===== src/rtl/csr_unit.sv =====
// Machine-mode CSR file: trap/mret bookkeeping, direct-mode mtvec, and 64-bit
// cycle/instret counters with combinational read and illegal-access decode.
module csr_unit #(
  parameter logic [31:0] HART_ID     = 32'd0,
  parameter logic [31:0] MTVEC_RESET = 32'h0000_0000,
  parameter bit          COUNTER_EN  = 1'b1
) (
  input  logic        i_clk,
  input  logic        i_rst_n,
  input  logic        i_rd,
  input  logic        i_wr,
  input  logic        i_set,
  input  logic        i_clr,
  input  logic [11:0] i_addr,
  input  logic [31:0] i_wr_data,
  output logic [31:0] o_rd_data,
  output logic        o_illegal,
  input  logic        i_retire,
  input  logic        i_trap,
  input  logic [31:0] i_trap_pc,
  input  logic [31:0] i_trap_cause,
  input  logic [31:0] i_trap_val,
  input  logic        i_mret,
  output logic [31:0] o_trap_vector,
  output logic [31:0] o_epc,
  output logic        o_mie
);

  localparam logic [11:0] A_MSTATUS   = 12'h300;
  localparam logic [11:0] A_MTVEC     = 12'h305;
  localparam logic [11:0] A_MSCRATCH  = 12'h340;
  localparam logic [11:0] A_MEPC      = 12'h341;
  localparam logic [11:0] A_MCAUSE    = 12'h342;
  localparam logic [11:0] A_MTVAL     = 12'h343;
  localparam logic [11:0] A_MCYCLE    = 12'hB00;
  localparam logic [11:0] A_MCYCLEH   = 12'hB80;
  localparam logic [11:0] A_MINSTRET  = 12'hB02;
  localparam logic [11:0] A_MINSTRETH = 12'hB82;
  localparam logic [11:0] A_CYCLE     = 12'hC00;
  localparam logic [11:0] A_CYCLEH    = 12'hC80;
  localparam logic [11:0] A_INSTRET   = 12'hC02;
  localparam logic [11:0] A_INSTRETH  = 12'hC82;
  localparam logic [11:0] A_MHARTID   = 12'hF14;
  localparam logic [31:0] LOW2_MASK   = 32'hFFFF_FFFC;

  logic        mie, mpie;
  logic [31:0] mtvec, mscratch, mepc, mcause, mtval;
  logic [63:0] mcycle, minstret;

  logic [31:0] mstatus_rd, rd_raw, wr_val;
  logic        impl, is_cnt, any_acc, write_op, do_write, sys_wr;

  // MPP is hardwired to machine mode
  assign mstatus_rd = {19'd0, 2'b11, 3'd0, mpie, 3'd0, mie, 3'd0};

  always_comb begin
    rd_raw = 32'd0;
    impl   = 1'b1;
    is_cnt = 1'b0;
    case (i_addr)
      A_MSTATUS:              rd_raw = mstatus_rd;
      A_MTVEC:                rd_raw = mtvec;
      A_MSCRATCH:             rd_raw = mscratch;
      A_MEPC:                 rd_raw = mepc;
      A_MCAUSE:               rd_raw = mcause;
      A_MTVAL:                rd_raw = mtval;
      A_MHARTID:              rd_raw = HART_ID;
      A_MCYCLE, A_CYCLE: begin
        is_cnt = 1'b1;
        rd_raw = mcycle[31:0];
      end
      A_MCYCLEH, A_CYCLEH: begin
        is_cnt = 1'b1;
        rd_raw = mcycle[63:32];
      end
      A_MINSTRET, A_INSTRET: begin
        is_cnt = 1'b1;
        rd_raw = minstret[31:0];
      end
      A_MINSTRETH, A_INSTRETH: begin
        is_cnt = 1'b1;
        rd_raw = minstret[63:32];
      end
      default:                impl = 1'b0;
    endcase
  end

  assign o_rd_data = (is_cnt && !COUNTER_EN) ? 32'd0 : rd_raw;

  assign any_acc  = i_rd | i_wr | i_set | i_clr;
  assign write_op = i_wr | ((i_set | i_clr) & (i_wr_data != 32'd0));
  assign o_illegal = any_acc & (!impl
                              | (write_op & (i_addr[11:10] == 2'b11))
                              | (!COUNTER_EN & is_cnt));

  always_comb begin
    wr_val = o_rd_data & ~i_wr_data;
    if (i_wr)       wr_val = i_wr_data;
    else if (i_set) wr_val = o_rd_data | i_wr_data;
  end

  assign do_write = write_op & ~o_illegal;
  // trap/mret own mstatus/mepc/mcause/mtval in their cycle
  assign sys_wr   = do_write & ~i_trap & ~i_mret;

  always_ff @(posedge i_clk or negedge i_rst_n) begin
    if (!i_rst_n) begin
      mie    <= 1'b0;
      mpie   <= 1'b0;
      mepc   <= 32'd0;
      mcause <= 32'd0;
      mtval  <= 32'd0;
    end else if (i_trap) begin
      mepc   <= i_trap_pc & LOW2_MASK;
      mcause <= i_trap_cause;
      mtval  <= i_trap_val;
      mpie   <= mie;
      mie    <= 1'b0;
    end else if (i_mret) begin
      mie  <= mpie;
      mpie <= 1'b1;
    end else if (sys_wr) begin
      case (i_addr)
        A_MSTATUS: begin
          mie  <= wr_val[3];
          mpie <= wr_val[7];
        end
        A_MEPC:   mepc   <= wr_val & LOW2_MASK;
        A_MCAUSE: mcause <= wr_val;
        A_MTVAL:  mtval  <= wr_val;
        default: ;
      endcase
    end
  end

  always_ff @(posedge i_clk or negedge i_rst_n) begin
    if (!i_rst_n) begin
      mtvec    <= MTVEC_RESET & LOW2_MASK;
      mscratch <= 32'd0;
    end else if (do_write) begin
      if (i_addr == A_MTVEC)    mtvec    <= wr_val & LOW2_MASK;
      if (i_addr == A_MSCRATCH) mscratch <= wr_val;
    end
  end

  // A write to either half loads it and suppresses that counter's increment
  always_ff @(posedge i_clk or negedge i_rst_n) begin
    if (!i_rst_n) begin
      mcycle   <= 64'd0;
      minstret <= 64'd0;
    end else if (COUNTER_EN) begin
      if (do_write && i_addr == A_MCYCLE)        mcycle <= {mcycle[63:32], wr_val};
      else if (do_write && i_addr == A_MCYCLEH)  mcycle <= {wr_val, mcycle[31:0]};
      else                                       mcycle <= mcycle + 64'd1;

      if (do_write && i_addr == A_MINSTRET)       minstret <= {minstret[63:32], wr_val};
      else if (do_write && i_addr == A_MINSTRETH) minstret <= {wr_val, minstret[31:0]};
      else if (i_retire)                          minstret <= minstret + 64'd1;
    end
  end

  assign o_trap_vector = {mtvec[31:2], 2'b00};
  assign o_epc         = mepc;
  assign o_mie         = mie;

endmodule


===== config.mk =====
export PLATFORM = asap7
export DESIGN_NAME = csr_unit
export DESIGN_NICKNAME = d
export VERILOG_FILES = /design/src/rtl/csr_unit.sv
export SDC_FILE = /design/constraint.sdc
export NUM_CORES = 1
export LEC_CHECK = 0
export ABC_CLOCK_PERIOD_IN_PS = 910
export BUFFER_PORTS_ARGS = -buffer_cell BUFx2_ASAP7_75t_R
export CAP_MARGIN = 20
export CORE_MARGIN = 1.5
export CORE_UTILIZATION = 30
export CORNER = TC
export CTS_CLUSTER_SIZE = 16
export DETAILED_ROUTE_END_ITERATION = 8
export PLACE_DENSITY = 0.57
export SLEW_MARGIN = 15
export SYNTH_ARGS = -nofsm -noshare
export SYNTH_HDL_FRONTEND = slang
export SYNTH_SLANG_ARGS = --single-unit

===== constraint.sdc =====
# times in ps, capacitances in fF
create_clock -name i_clk -period 910 [get_ports i_clk]
set_input_delay 227.5 -clock i_clk [delete_from_list [all_inputs] [get_ports i_clk]]
set_output_delay 227.5 -clock i_clk [all_outputs]
set_load 2 [all_outputs]

==> results.rst, run 1 <==
.. list-table::
   :header-rows: 1

   * - Metric
     - Value
   * - Vias in the first global route
     - 22200
   * - Time the worst path needs with I/O delays and setup
     - around 830 ps
   * - Post-synthesis cell count
     - ~2200
   * - Estimated wirelength of the detail-placed design
     - approximately 8.9 mm
   * - Detail Route Antenna Nets
     - 0
   * - CTS H-tree lvls
     - 1
   * - Type of the tightest min-delay check
     - reg2reg
   * - Crit path cell chain
     - BUFx2, NAND2x1, OR3x1, AO21x1, OA22x2, AND5x1, INVx1, BUFx2
   * - Area of the mapped netlist
     - just under 300 sq um
   * - Global-route wire length before repair
     - between 15 and 20 mm
   * - Crit start category
     - input port
   * - Power Dens Cells
     - 2320 nW/um^2
   * - Max_cap viols
     - 0
   * - Fraction of the yosys area taken by sequential cells
     - approximately 37%
   * - Final setup TNS
     - 0 ps
   * - Diode insertion count for antenna repair
     - 0
   * - Placement row count
     - approximately 120
   * - Worst clock skew on the final layout
     - around 9 ps
   * - Number of hold buffers added after CTS
     - 0
   * - IO Pins
     - 247
   * - Layout-stage area growth over the synthesis result
     - 11.6%
   * - Hold Fails Final Rpt
     - 0
   * - Average routed wire per standard cell
     - between 4 and 5 microns
   * - Status
     - complete, no violations
   * - Number of buffers inserted by port buffering
     - 240
   * - Number of buffers on the longest clock path
     - 3
   * - Final clock period utilization by the worst path
     - 91.2%
   * - Drc violations
     - 0
   * - Worst-case hold slack
     - 58.2 ps
   * - Die Span X
     - 34.3 microns
   * - Detailed router's first-iteration violation count
     - 923
   * - Post-CTS setup repair buffer count
     - 0
   * - FFs w/ async S/R, synth
     - 100%
   * - Clock transition at the registers of the reported paths
     - ~14 ps
   * - Placer congestion estimate
     - around 0.65
   * - Endpoint class of the critical path
     - output pin
   * - Initial core utilization
     - ~30%
   * - Number of buffers inserted during clock tree synthesis
     - 21
   * - Worst path most repeated cell
     - BUFx2_ASAP7_75t_R
   * - Core region area
     - 969 sq um
   * - Worst stage delay on the critical path
     - between 90 and 100 ps
   * - Average cell area after synthesis
     - around 0.13 sq um
   * - Yosys cell types
     - between 40 and 50
   * - Total Nets Final
     - 2725
   * - Most used flip-flop cell after synthesis
     - DFFASRHQNx1_ASAP7_75t_R
   * - Synth top area cells
     - DFFASRHQNx1_ASAP7_75t_R 37%, AO21x1_ASAP7_75t_R 5.5%, OA21x2_ASAP7_75t_R 5.5%, OAI22x1_ASAP7_75t_R 4.8%, OR4x1_ASAP7_75t_R 3.5%
   * - Total via count after detailed routing
     - about 27000
   * - All-layer global routing usage
     - between 10% and 20%
   * - Cell with the largest stage delay on the worst path
     - AO21x1_ASAP7_75t_R
   * - Maximum number of pins on one net before global-route repair
     - 115
   * - Worst reg-to-reg setup slack
     - ~420 ps
   * - Clock root buffer
     - BUFx8_ASAP7_75t_R
   * - Final-report setup violation count
     - 0
   * - DR pass1 iterations
     - 4
   * - Cells resized by post-CTS repair
     - 0
   * - Worst Tran Pin Value
     - about 300 ps
   * - Detailed-route wire length
     - between 10 and 15 mm
   * - Post-DR vias/cell
     - around 9.4
   * - Die area
     - roughly 1200 sq um
   * - Yosys top cell by area
     - DFFASRHQNx1_ASAP7_75t_R
   * - CTS Sinks
     - 286
   * - Proportion of netlist area held by the largest area contributor
     - a little under two fifths
   * - Maximum fanout encountered on the critical timing path
     - 14
   * - Startpoint-to-endpoint class of the critical path
     - in2out
   * - Leakage dissipation
     - approximately 260 nW
   * - Number of storage elements in the synthesis netlist
     - ~290
   * - Number of warnings reported in the yosys synthesis log
     - 1
   * - DIE HEIGHT
     - roughly 34 microns
   * - Count of final max-slew check failures
     - 0
   * - Overflow after GRT
     - 0
   * - Highest ir drop seen on vdd
     - 0.00111 V
   * - Required time at the endpoint of the critical path
     - between 600 and 700 ps
   * - Worst-skew pair later-pin latency
     - 93 ps
   * - Maximum operating frequency
     - approximately 1200 MHz
   * - TritonCTS clock tree
     - built
   * - RSZ-0062 raised after global routing
     - false
   * - Fraction of final layout cells sized beyond drive strength 1
     - between 20% and 30%
   * - CP arrival
     - around 600 ps
   * - Worst slew slack as a fraction of its limit
     - 6.61%
==> per-stage QoR <==
stage,area (sq um),util (%),cells,power (mW),setup slack (ps)
6_report,327,33.8,2864,0.760,80.1
5_1_grt,327,33.8,2864,0.776,82.6
4_1_cts,327,33.8,2864,0.755,91.7
3_5_place_dp,321,33.1,2841,0.474,94.2
3_3_place_gp,321,33.1,2841,0.473,101
2_1_floorplan,306,-,2460,0.424,195
==> path summary, 6_finish.rpt <==
| kind | startpoint | endpoint | cells after the start |
|---|---|---|---|
| worst min register to register | mtval[3] | mtval[3] | 1 |
| worst min-delay path | mtval[3] | mtval[3] | 1 |
| min in group asynchronous | i_rst_n | o_epc[5] | 1 |
| max in group asynchronous | i_rst_n | mcause[7] | 2 |
| worst max-delay path | i_addr[8] | o_rd_data[3] | 8 |
| worst max register to register | minstret[15] | minstret[62] | 8 |
==> critical path, delay by kind of cell <==
| kind | cells | cell delay, ps |
|---|---|---|
| AO/OA/AOI/OAI | 2 | 146 |
| buffers and inverters | 3 | 60 |
| AND/OR/NAND/NOR | 3 | 154 |
==> final cells by class <==
class / instances / area (sq um)
Fill cell: 4568 / 642
Tie cell: 290 / 12.7
Clock buffer: 23 / 6.44
Sequential cell: 286 / 108
Tap cell: 288 / 8.40
Multi-Input combinational cell: 1481 / 160
Inverter: 219 / 9.61
Timing Repair Buffer: 277 / 21.5
==> per-layer routing <==
metal  vias to the layer above  part of all wire, %  GRT usage [%]  routed length [microns]
M5                          12                  2.6           1.89                      306
M2                       15000                   33           25.4                     3890
M6                           0                 0.19              0                       22
M1                        8526                    -              -                        -
M4                         293                   16           5.23                     1910
M7                           -                    0              0                        0
M3                        3005                   48           22.6                     5560
==> synth_stat cells (all sizes together) (3+ instances only) <==
| master | count |
|---|---|
| DFFASRHQN | 286 |
| AOI21 | 49 |
| OR4 | 111 |
| AND2 | 25 |
| AO22 | 71 |
| AND3 | 26 |
| OAI21 | 67 |
| NAND3 | 3 |
| OA22 | 21 |
| OR2 | 82 |
| OA21 | 158 |
| AOI22 | 32 |
| NOR3 | 9 |
| AO21 | 196 |
| AND5 | 10 |
| AND4 | 20 |
| AO222 | 19 |
| OR3 | 91 |
| AOI211 | 3 |
| NOR2 | 93 |
| INV | 219 |
| AO32 | 39 |
| OA211 | 72 |
| NAND2 | 107 |
| OAI22 | 97 |
| BUF | 184 |
| OA222 | 7 |
| XNOR2 | 8 |
| AO221 | 16 |
| OR5 | 47 |
==> power by group <==
part | switching [mW] | internal, mW | total, mW
logic | 0.0888 | 0.0549 | 0.144
registers | 0.0306 | 0.298 | 0.329
clock network | 0.138 | 0.149 | 0.287
total | 0.258 | 0.502 | 0.760
==> cell families (layout without fill, tap and decap cells) <==
family | count (synthesis) | after routing | synth area share [%]
other cells | 2 | 290 | 0.0298
flops | 286 | 286 | 37.0
xor+xnor | 8 | 8 | 0.438
simple gates | 624 | 624 | 20.3
compound gates | 849 | 849 | 33.8
buf+inv | 403 | 519 | 8.36
==> state kept, by name (all words and copies together) (netlist names) <==
name / count
mtvec: 30
mcause: 32
mpie: 1
mscratch: 32
minstret: 64
mcycle: 64
o_epc: 30
o_mie: 1
mtval: 32
==> cells in the final DEF (no fill, tap or decap), types with 67 or more instances in the layout <==
cell type / instances
TIEHIx1_ASAP7_75t_R: 286
AO21x1_ASAP7_75t_R: 184
BUFx2_ASAP7_75t_R: 240
OA21x2_ASAP7_75t_R: 158
OAI22x1_ASAP7_75t_R: 97
DFFASRHQNx1_ASAP7_75t_R: 286
OR4x1_ASAP7_75t_R: 100
OR2x2_ASAP7_75t_R: 82
NAND2x1_ASAP7_75t_R: 105
INVx1_ASAP7_75t_R: 218
OAI21x1_ASAP7_75t_R: 67
OA211x2_ASAP7_75t_R: 72
NOR2x1_ASAP7_75t_R: 93
OR3x1_ASAP7_75t_R: 90
No activity file was read; power rests on OpenSTA's default activity.
==> run 2: changes to the inputs <==
CTS_BUF_LIST = BUFx4_ASAP7_75t_R BUFx8_ASAP7_75t_R   (was not set)
==> results.rst, run 2 (synthesized netlist as in run 1, its figures left out) <==
.. list-table::
   :header-rows: 1

   * - Metric
     - Value
   * - Count of final max-slew check failures
     - 0
   * - Required time at the endpoint of the critical path
     - slightly below 700 ps
   * - Die Span X
     - around 34 microns
   * - Layout-stage area growth over the synthesis result
     - 12.7%
   * - Non-Filler Instances
     - slightly below 3000
   * - Final clock period utilization by the worst path
     - slightly above 90%
   * - Detailed-route wire length
     - approximately 12 mm
   * - Post-CTS setup repair buffer count
     - 0
   * - RSZ-0062 raised after global routing
     - false
   * - Worst-skew pair later-pin latency
     - 88 ps
   * - Detailed router's first-iteration violation count
     - about 870
   * - Total via count after detailed routing
     - 27100
   * - Number of buffers on the longest clock path
     - 3
   * - Total Nets Final
     - 2742
   * - Crit start category
     - input port
   * - DIE HEIGHT
     - 34.3 microns
   * - Number of hold buffers added after CTS
     - 0
   * - Final-report setup violation count
     - 0
   * - Overflow after GRT
     - 0
   * - All-layer global routing usage
     - a little under an eighth
   * - Vias in the first global route
     - ~22000
   * - IO Pins
     - ~250
   * - Power share of the sequential group
     - 40.4%
   * - Endpoint class of the critical path
     - output pin
   * - Post-DR vias/cell
     - approximately 9.3
   * - Placer congestion estimate
     - approximately 0.65
   * - Post-layout utilization of the core
     - between 30% and 40%
   * - CTS Sinks
     - 286
   * - Core region area
     - 969 sq um
   * - Status
     - complete, no violations
   * - Global-route wire length before repair
     - 16.1 mm
   * - Leakage dissipation
     - ~270 nW
   * - Startpoint-to-endpoint class of the critical path
     - in2out
   * - Number of buffers inserted during clock tree synthesis
     - 38
   * - Registers with the most flip-flops
     - mcycle: 64 flops, minstret: 64 flops
   * - Final setup TNS
     - 0 ps
   * - Worst slew slack as a fraction of its limit
     - under 10%
   * - Placement row count
     - 115
   * - Time the worst path needs with I/O delays and setup
     - around 830 ps
   * - Worst clock skew on the final layout
     - 5.99 ps
   * - TritonCTS clock tree
     - built
   * - Die area
     - 1170 sq um
   * - Top library cells by usage in the layout, fill and taps aside
     - 286 x DFFASRHQNx1_ASAP7_75t_R, 286 x TIEHIx1_ASAP7_75t_R, 238 x BUFx2_ASAP7_75t_R, 218 x INVx1_ASAP7_75t_R, 184 x AO21x1_ASAP7_75t_R
   * - Worst-case hold slack
     - slightly below 60 ps
   * - Worst Tran Pin Value
     - just over 300 ps
   * - Maximum number of pins on one net before global-route repair
     - approximately 120
   * - Switching portion of total power
     - 32.4%
   * - Diode insertion count for antenna repair
     - 0
   * - CTS H-tree lvls
     - 2
   * - Clock transition at the registers of the reported paths
     - 15 ps
   * - Switching Power
     - roughly 0.26 mW
   * - CP arrival
     - 602 ps
   * - Power Dens Cells
     - 2460 nW/um^2
   * - Maximum operating frequency
     - 1210 MHz
   * - Clock share of power
     - between 40% and 50%
   * - Placed Cells incl. Taps
     - 2841
   * - Initial core utilization
     - 30.2%
   * - Cells resized by post-CTS repair
     - 0
   * - DR pass1 iterations
     - 7
   * - Detail Route Antenna Nets
     - 0
   * - Comb power frac
     - 17.7%
   * - Number of buffers inserted by port buffering
     - 240
   * - Type of the tightest min-delay check
     - reg2reg
   * - Drc violations
     - 0
   * - Hold Fails Final Rpt
     - 0
   * - Clock root buffer
     - BUFx8_ASAP7_75t_R
   * - Fraction of final layout cells sized beyond drive strength 1
     - approximately 30%
   * - Fill cell total of the finished layout
     - 4599
   * - Estimated wirelength of the detail-placed design
     - around 8.9 mm
   * - Maximum fanout encountered on the critical timing path
     - 14
   * - Max_cap viols
     - 0
   * - Highest ir drop seen on vdd
     - around 0.00086 V
   * - Internal power contribution
     - 0.550 mW
   * - Average routed wire per standard cell
     - around 4.0 microns
==> run 2: cell types whose count changed in the layout (fill, tap and decap cells not counted) <==
cell	previous run	this run
BUFx16f_ASAP7_75t_R	18	0
BUFx2_ASAP7_75t_R	240	238
INVx3_ASAP7_75t_R	1	3
BUFx4_ASAP7_75t_R	0	15
BUFx8_ASAP7_75t_R	4	46
INVx4_ASAP7_75t_R	0	1
==> run 2: critical path, stage by stage <==
cell                 delay, ps
BUFx2_ASAP7_75t_R           22
NAND2x1_ASAP7_75t_R         35
OR3x1_ASAP7_75t_R           67
AO21x1_ASAP7_75t_R          94
OA22x2_ASAP7_75t_R          51
AND5x1_ASAP7_75t_R          53
INVx1_ASAP7_75t_R           15
BUFx2_ASAP7_75t_R           24
==> run 2: final cells by class <==
class	count	area [sq um]	area share [%]
Multi-Input combinational cell	1481	160	48.5
Sequential cell	286	108	32.8
Timing Repair Buffer	277	21.5	6.52
Tie cell	290	12.7	3.84
Inverter	219	9.61	2.91
Clock buffer	60	9.40	2.85
Tap cell	288	8.40	2.54
Clock inverter	3	0.233	0.0706
==> run 2: power groups by stage <==
stage	Sequential (mW)	Combinational (mW)	Clock, mW
global placement	0.333	0.140	0
detailed placement	0.333	0.141	0
CTS	0.327	0.141	0.341
floorplan	0.324	0.0999	0
finish	0.329	0.144	0.341
global route	0.329	0.149	0.355
==> run 2: per-stage QoR <==
| stage | area (sq um) | power [mW] | setup WS (ps) |
|---|---|---|---|
| floorplan | 306 | 0.424 | 195 |
| global placement | 321 | 0.473 | 101 |
| detailed placement | 321 | 0.474 | 94.2 |
| CTS | 330 | 0.810 | 91.7 |
| global route | 330 | 0.834 | 83.1 |
| finish | 330 | 0.814 | 80.3 |
==> run 2: worst paths after layout <==
| path | startpoint | end | slack, ps | cells after the start |
|---|---|---|---|---|
| min reg2reg | mtval[3] | mtval[3] | 58 | 1 |
| max in group asynchronous | i_rst_n | mcycle[52] | 562 | 2 |
| max reg2reg | minstret[15] | minstret[62] | 419 | 8 |
| min | mtval[3] | mtval[3] | 58 | 1 |
| max | i_addr[8] | o_rd_data[3] | 80 | 8 |
| min in group asynchronous | i_rst_n | o_epc[5] | 142 | 1 |
==> run 2: layer usage <==
metal | global-route usage, % | part of all wire (%) | vias up | routed length, microns
M5 | 2.02 | 2.8 | 6 | 329
M6 | 0 | 0.043 | 0 | 5
M3 | 22.7 | 48 | 3006 | 5590
M7 | 0 | 0 | - | 0
M1 | - | - | 8583 | -
M4 | 5.38 | 16 | 338 | 1900
M2 | 25.4 | 33 | 15100 | 3930
==> run 3: changes to the inputs <==
CORE_ASPECT_RATIO = 0.9   (was not set)
==> results.rst, run 3 (synthesized netlist as in run 1, its figures left out) <==
.. list-table::
   :header-rows: 1

   * - Metric
     - Value
   * - Status
     - complete, no violations
   * - Maximum fanout encountered on the critical timing path
     - 37
   * - Cells resized by post-CTS repair
     - 0
   * - DR pass1 iterations
     - 6
   * - All-layer global routing usage
     - 11.5%
   * - Total via count after detailed routing
     - 27300
   * - Placer congestion estimate
     - 0.647
   * - Die Span X
     - around 36 microns
   * - Maximum number of pins on one net before global-route repair
     - around 100
   * - Switching portion of total power
     - between 30 and 40%
   * - Cell with the largest stage delay on the worst path
     - AND2x2_ASAP7_75t_R
   * - Internal power contribution
     - ~0.56 mW
   * - Post-detailed-placement cell area
     - approximately 320 sq um
   * - Final clock period utilization by the worst path
     - ~92%
   * - CTS H-tree lvls
     - 2
   * - Clock share of power
     - approximately 43%
   * - Highest ir drop seen on vdd
     - ~0.0012 V
   * - Worst path most repeated cell
     - BUFx2_ASAP7_75t_R
   * - Global-route wire length before repair
     - between 15 and 20 mm
   * - Detailed router's first-iteration violation count
     - 850
   * - Number of buffers on the longest clock path
     - 3
   * - Number of buffers inserted during clock tree synthesis
     - 38
   * - Worst-skew pair later-pin latency
     - between 80 and 90 ps
   * - Final-report setup violation count
     - 0
   * - Register Area
     - between 100 and 150 sq um
   * - Registers with the most flip-flops
     - mcycle: 64 flops, minstret: 64 flops
   * - Endpoint class of the critical path
     - output pin
   * - Maximum operating frequency
     - roughly 1200 MHz
   * - Max_cap viols
     - 0
   * - Comb power frac
     - 17.5%
   * - Top library cells by usage in the layout, fill and taps aside
     - 286 x DFFASRHQNx1_ASAP7_75t_R, 286 x TIEHIx1_ASAP7_75t_R, 238 x BUFx2_ASAP7_75t_R, 218 x INVx1_ASAP7_75t_R, 184 x AO21x1_ASAP7_75t_R
   * - Required time at the endpoint of the critical path
     - around 680 ps
   * - Count of final max-slew check failures
     - 0
   * - Worst slew slack as a fraction of its limit
     - between 20% and 30%
   * - IO Pins
     - 247
   * - Footprint of the multi-input gates
     - 160 sq um
   * - Average routed wire per standard cell
     - between 4 and 5 microns
   * - DIE HEIGHT
     - ~33 microns
   * - RSZ-0062 raised after global routing
     - false
   * - TritonCTS clock tree
     - built
   * - Placement row count
     - about 110
   * - CP arrival
     - a little over 600 ps
   * - Number of hold buffers added after CTS
     - 0
   * - Time the worst path needs with I/O delays and setup
     - roughly 840 ps
   * - Vias in the first global route
     - roughly 22000
   * - Final setup TNS
     - 0 ps
   * - Worst stage delay on the critical path
     - 80 ps
   * - Die area
     - between 1000 and 1500 sq um
   * - Power Dens Cells
     - between 2000 and 3000 nW/um^2
   * - Post-CTS setup repair buffer count
     - 0
   * - Layout-stage area growth over the synthesis result
     - 12.9%
   * - Total Nets Final
     - approximately 2700
   * - Hold Fails Final Rpt
     - 0
   * - Worst-case hold slack
     - around 57 ps
   * - Drc violations
     - 0
   * - Placed Cells incl. Taps
     - 2831
   * - Post-route standard cell area excluding fillers
     - 331 sq um
   * - Overall power after layout
     - about 0.83 mW
   * - Post-DR vias/cell
     - around 9.4
   * - Leakage dissipation
     - ~270 nW
   * - Fill cell total of the finished layout
     - between 4000 and 5000
   * - Type of the tightest min-delay check
     - reg2reg
   * - Clock root buffer
     - BUFx8_ASAP7_75t_R
   * - CTS Sinks
     - roughly 290
   * - Worst Tran Pin Value
     - approximately 250 ps
   * - Detailed-route wire length
     - 11.9 mm
   * - Core region area
     - slightly below 1000 sq um
   * - Worst reg-to-reg setup slack
     - ~430 ps
   * - Estimated wirelength of the detail-placed design
     - 8.97 mm
   * - Non-Filler Instances
     - ~2900
   * - Worst clock skew on the final layout
     - ~8.1 ps
   * - Number of buffers inserted by port buffering
     - between 200 and 250
   * - Power share of the sequential group
     - between 30% and 40%
   * - Diode insertion count for antenna repair
     - 0
   * - Fraction of final layout cells sized beyond drive strength 1
     - between 30% and 40%
   * - Crit path cell chain
     - BUFx2, NOR2x1, AND5x1, AND2x2, BUFx3, AO32x1, OR4x2, BUFx2
   * - Clock transition at the registers of the reported paths
     - 15 ps
   * - Detail Route Antenna Nets
     - 0
   * - Startpoint-to-endpoint class of the critical path
     - in2out
   * - Switching Power
     - between 0.2 and 0.3 mW
   * - Crit start category
     - input port
   * - Overflow after GRT
     - 0
   * - Initial core utilization
     - 30.3%
==> run 3: cell count changes in the layout (fill, tap and decap cells not counted), sizes merged <==
cell,delta
BUF,+4
INV,+3
==> run 3: final cells by class <==
cell class,count,share of cell area [%]
Tap cell,273,2.41
Timing Repair Buffer,282,6.59
Inverter,219,2.90
Tie cell,290,3.83
Clock inverter,6,0.141
Sequential cell,286,32.8
Multi-Input combinational cell,1481,48.4
Clock buffer,59,2.94
==> run 3: per-layer routing <==
metal / wire length [microns] / track usage [%] / vias to the layer above
M1: - / - / 8595
M2: 4160 / 27.0 / 15200
M3: 5130 / 20.8 / 3038
M4: 2070 / 6.01 / 372
M5: 529 / 3.01 / 2
M6: 3 / 0 / 0
M7: 0 / 0 / -
==> run 3: per-stage QoR <==
stage	setup slack [ps]	utilization [%]
after floorplan	195	-
after global placement	89.8	33.1
after detailed placement	92.5	33.1
after CTS	91.7	34.2
after global routing	68.7	34.2
final	68.7	34.2
==> run 3: worst paths after layout <==
kind	to	depth (start not counted)	startpoint
setup / recovery	o_rd_data[4]	8	i_addr[6]
hold reg to reg	mcause[21]	1	mcause[21]
max in group asynchronous	mcycle[18]	2	i_rst_n
hold / removal	mcause[21]	1	mcause[21]
setup reg to reg	minstret[62]	8	minstret[7]
min in group asynchronous	minstret[46]	1	i_rst_n
==> run 3: power groups by stage <==
stage	sequential [mW]	clock [mW]	combinational [mW]
floorplan	0.324	0	0.0999
global placement	0.332	0	0.140
detailed placement	0.332	0	0.141
CTS	0.326	0.354	0.142
global route	0.328	0.368	0.150
finish	0.328	0.356	0.145
==> run 3: worst max-delay path: cells and delay by family <==
| kind | cells | cell delay, ps |
|---|---|---|
| AND/OR/NAND/NOR | 4 | 205 |
| AO/OA/AOI/OAI | 1 | 37 |
| buffers and inverters | 3 | 113 |
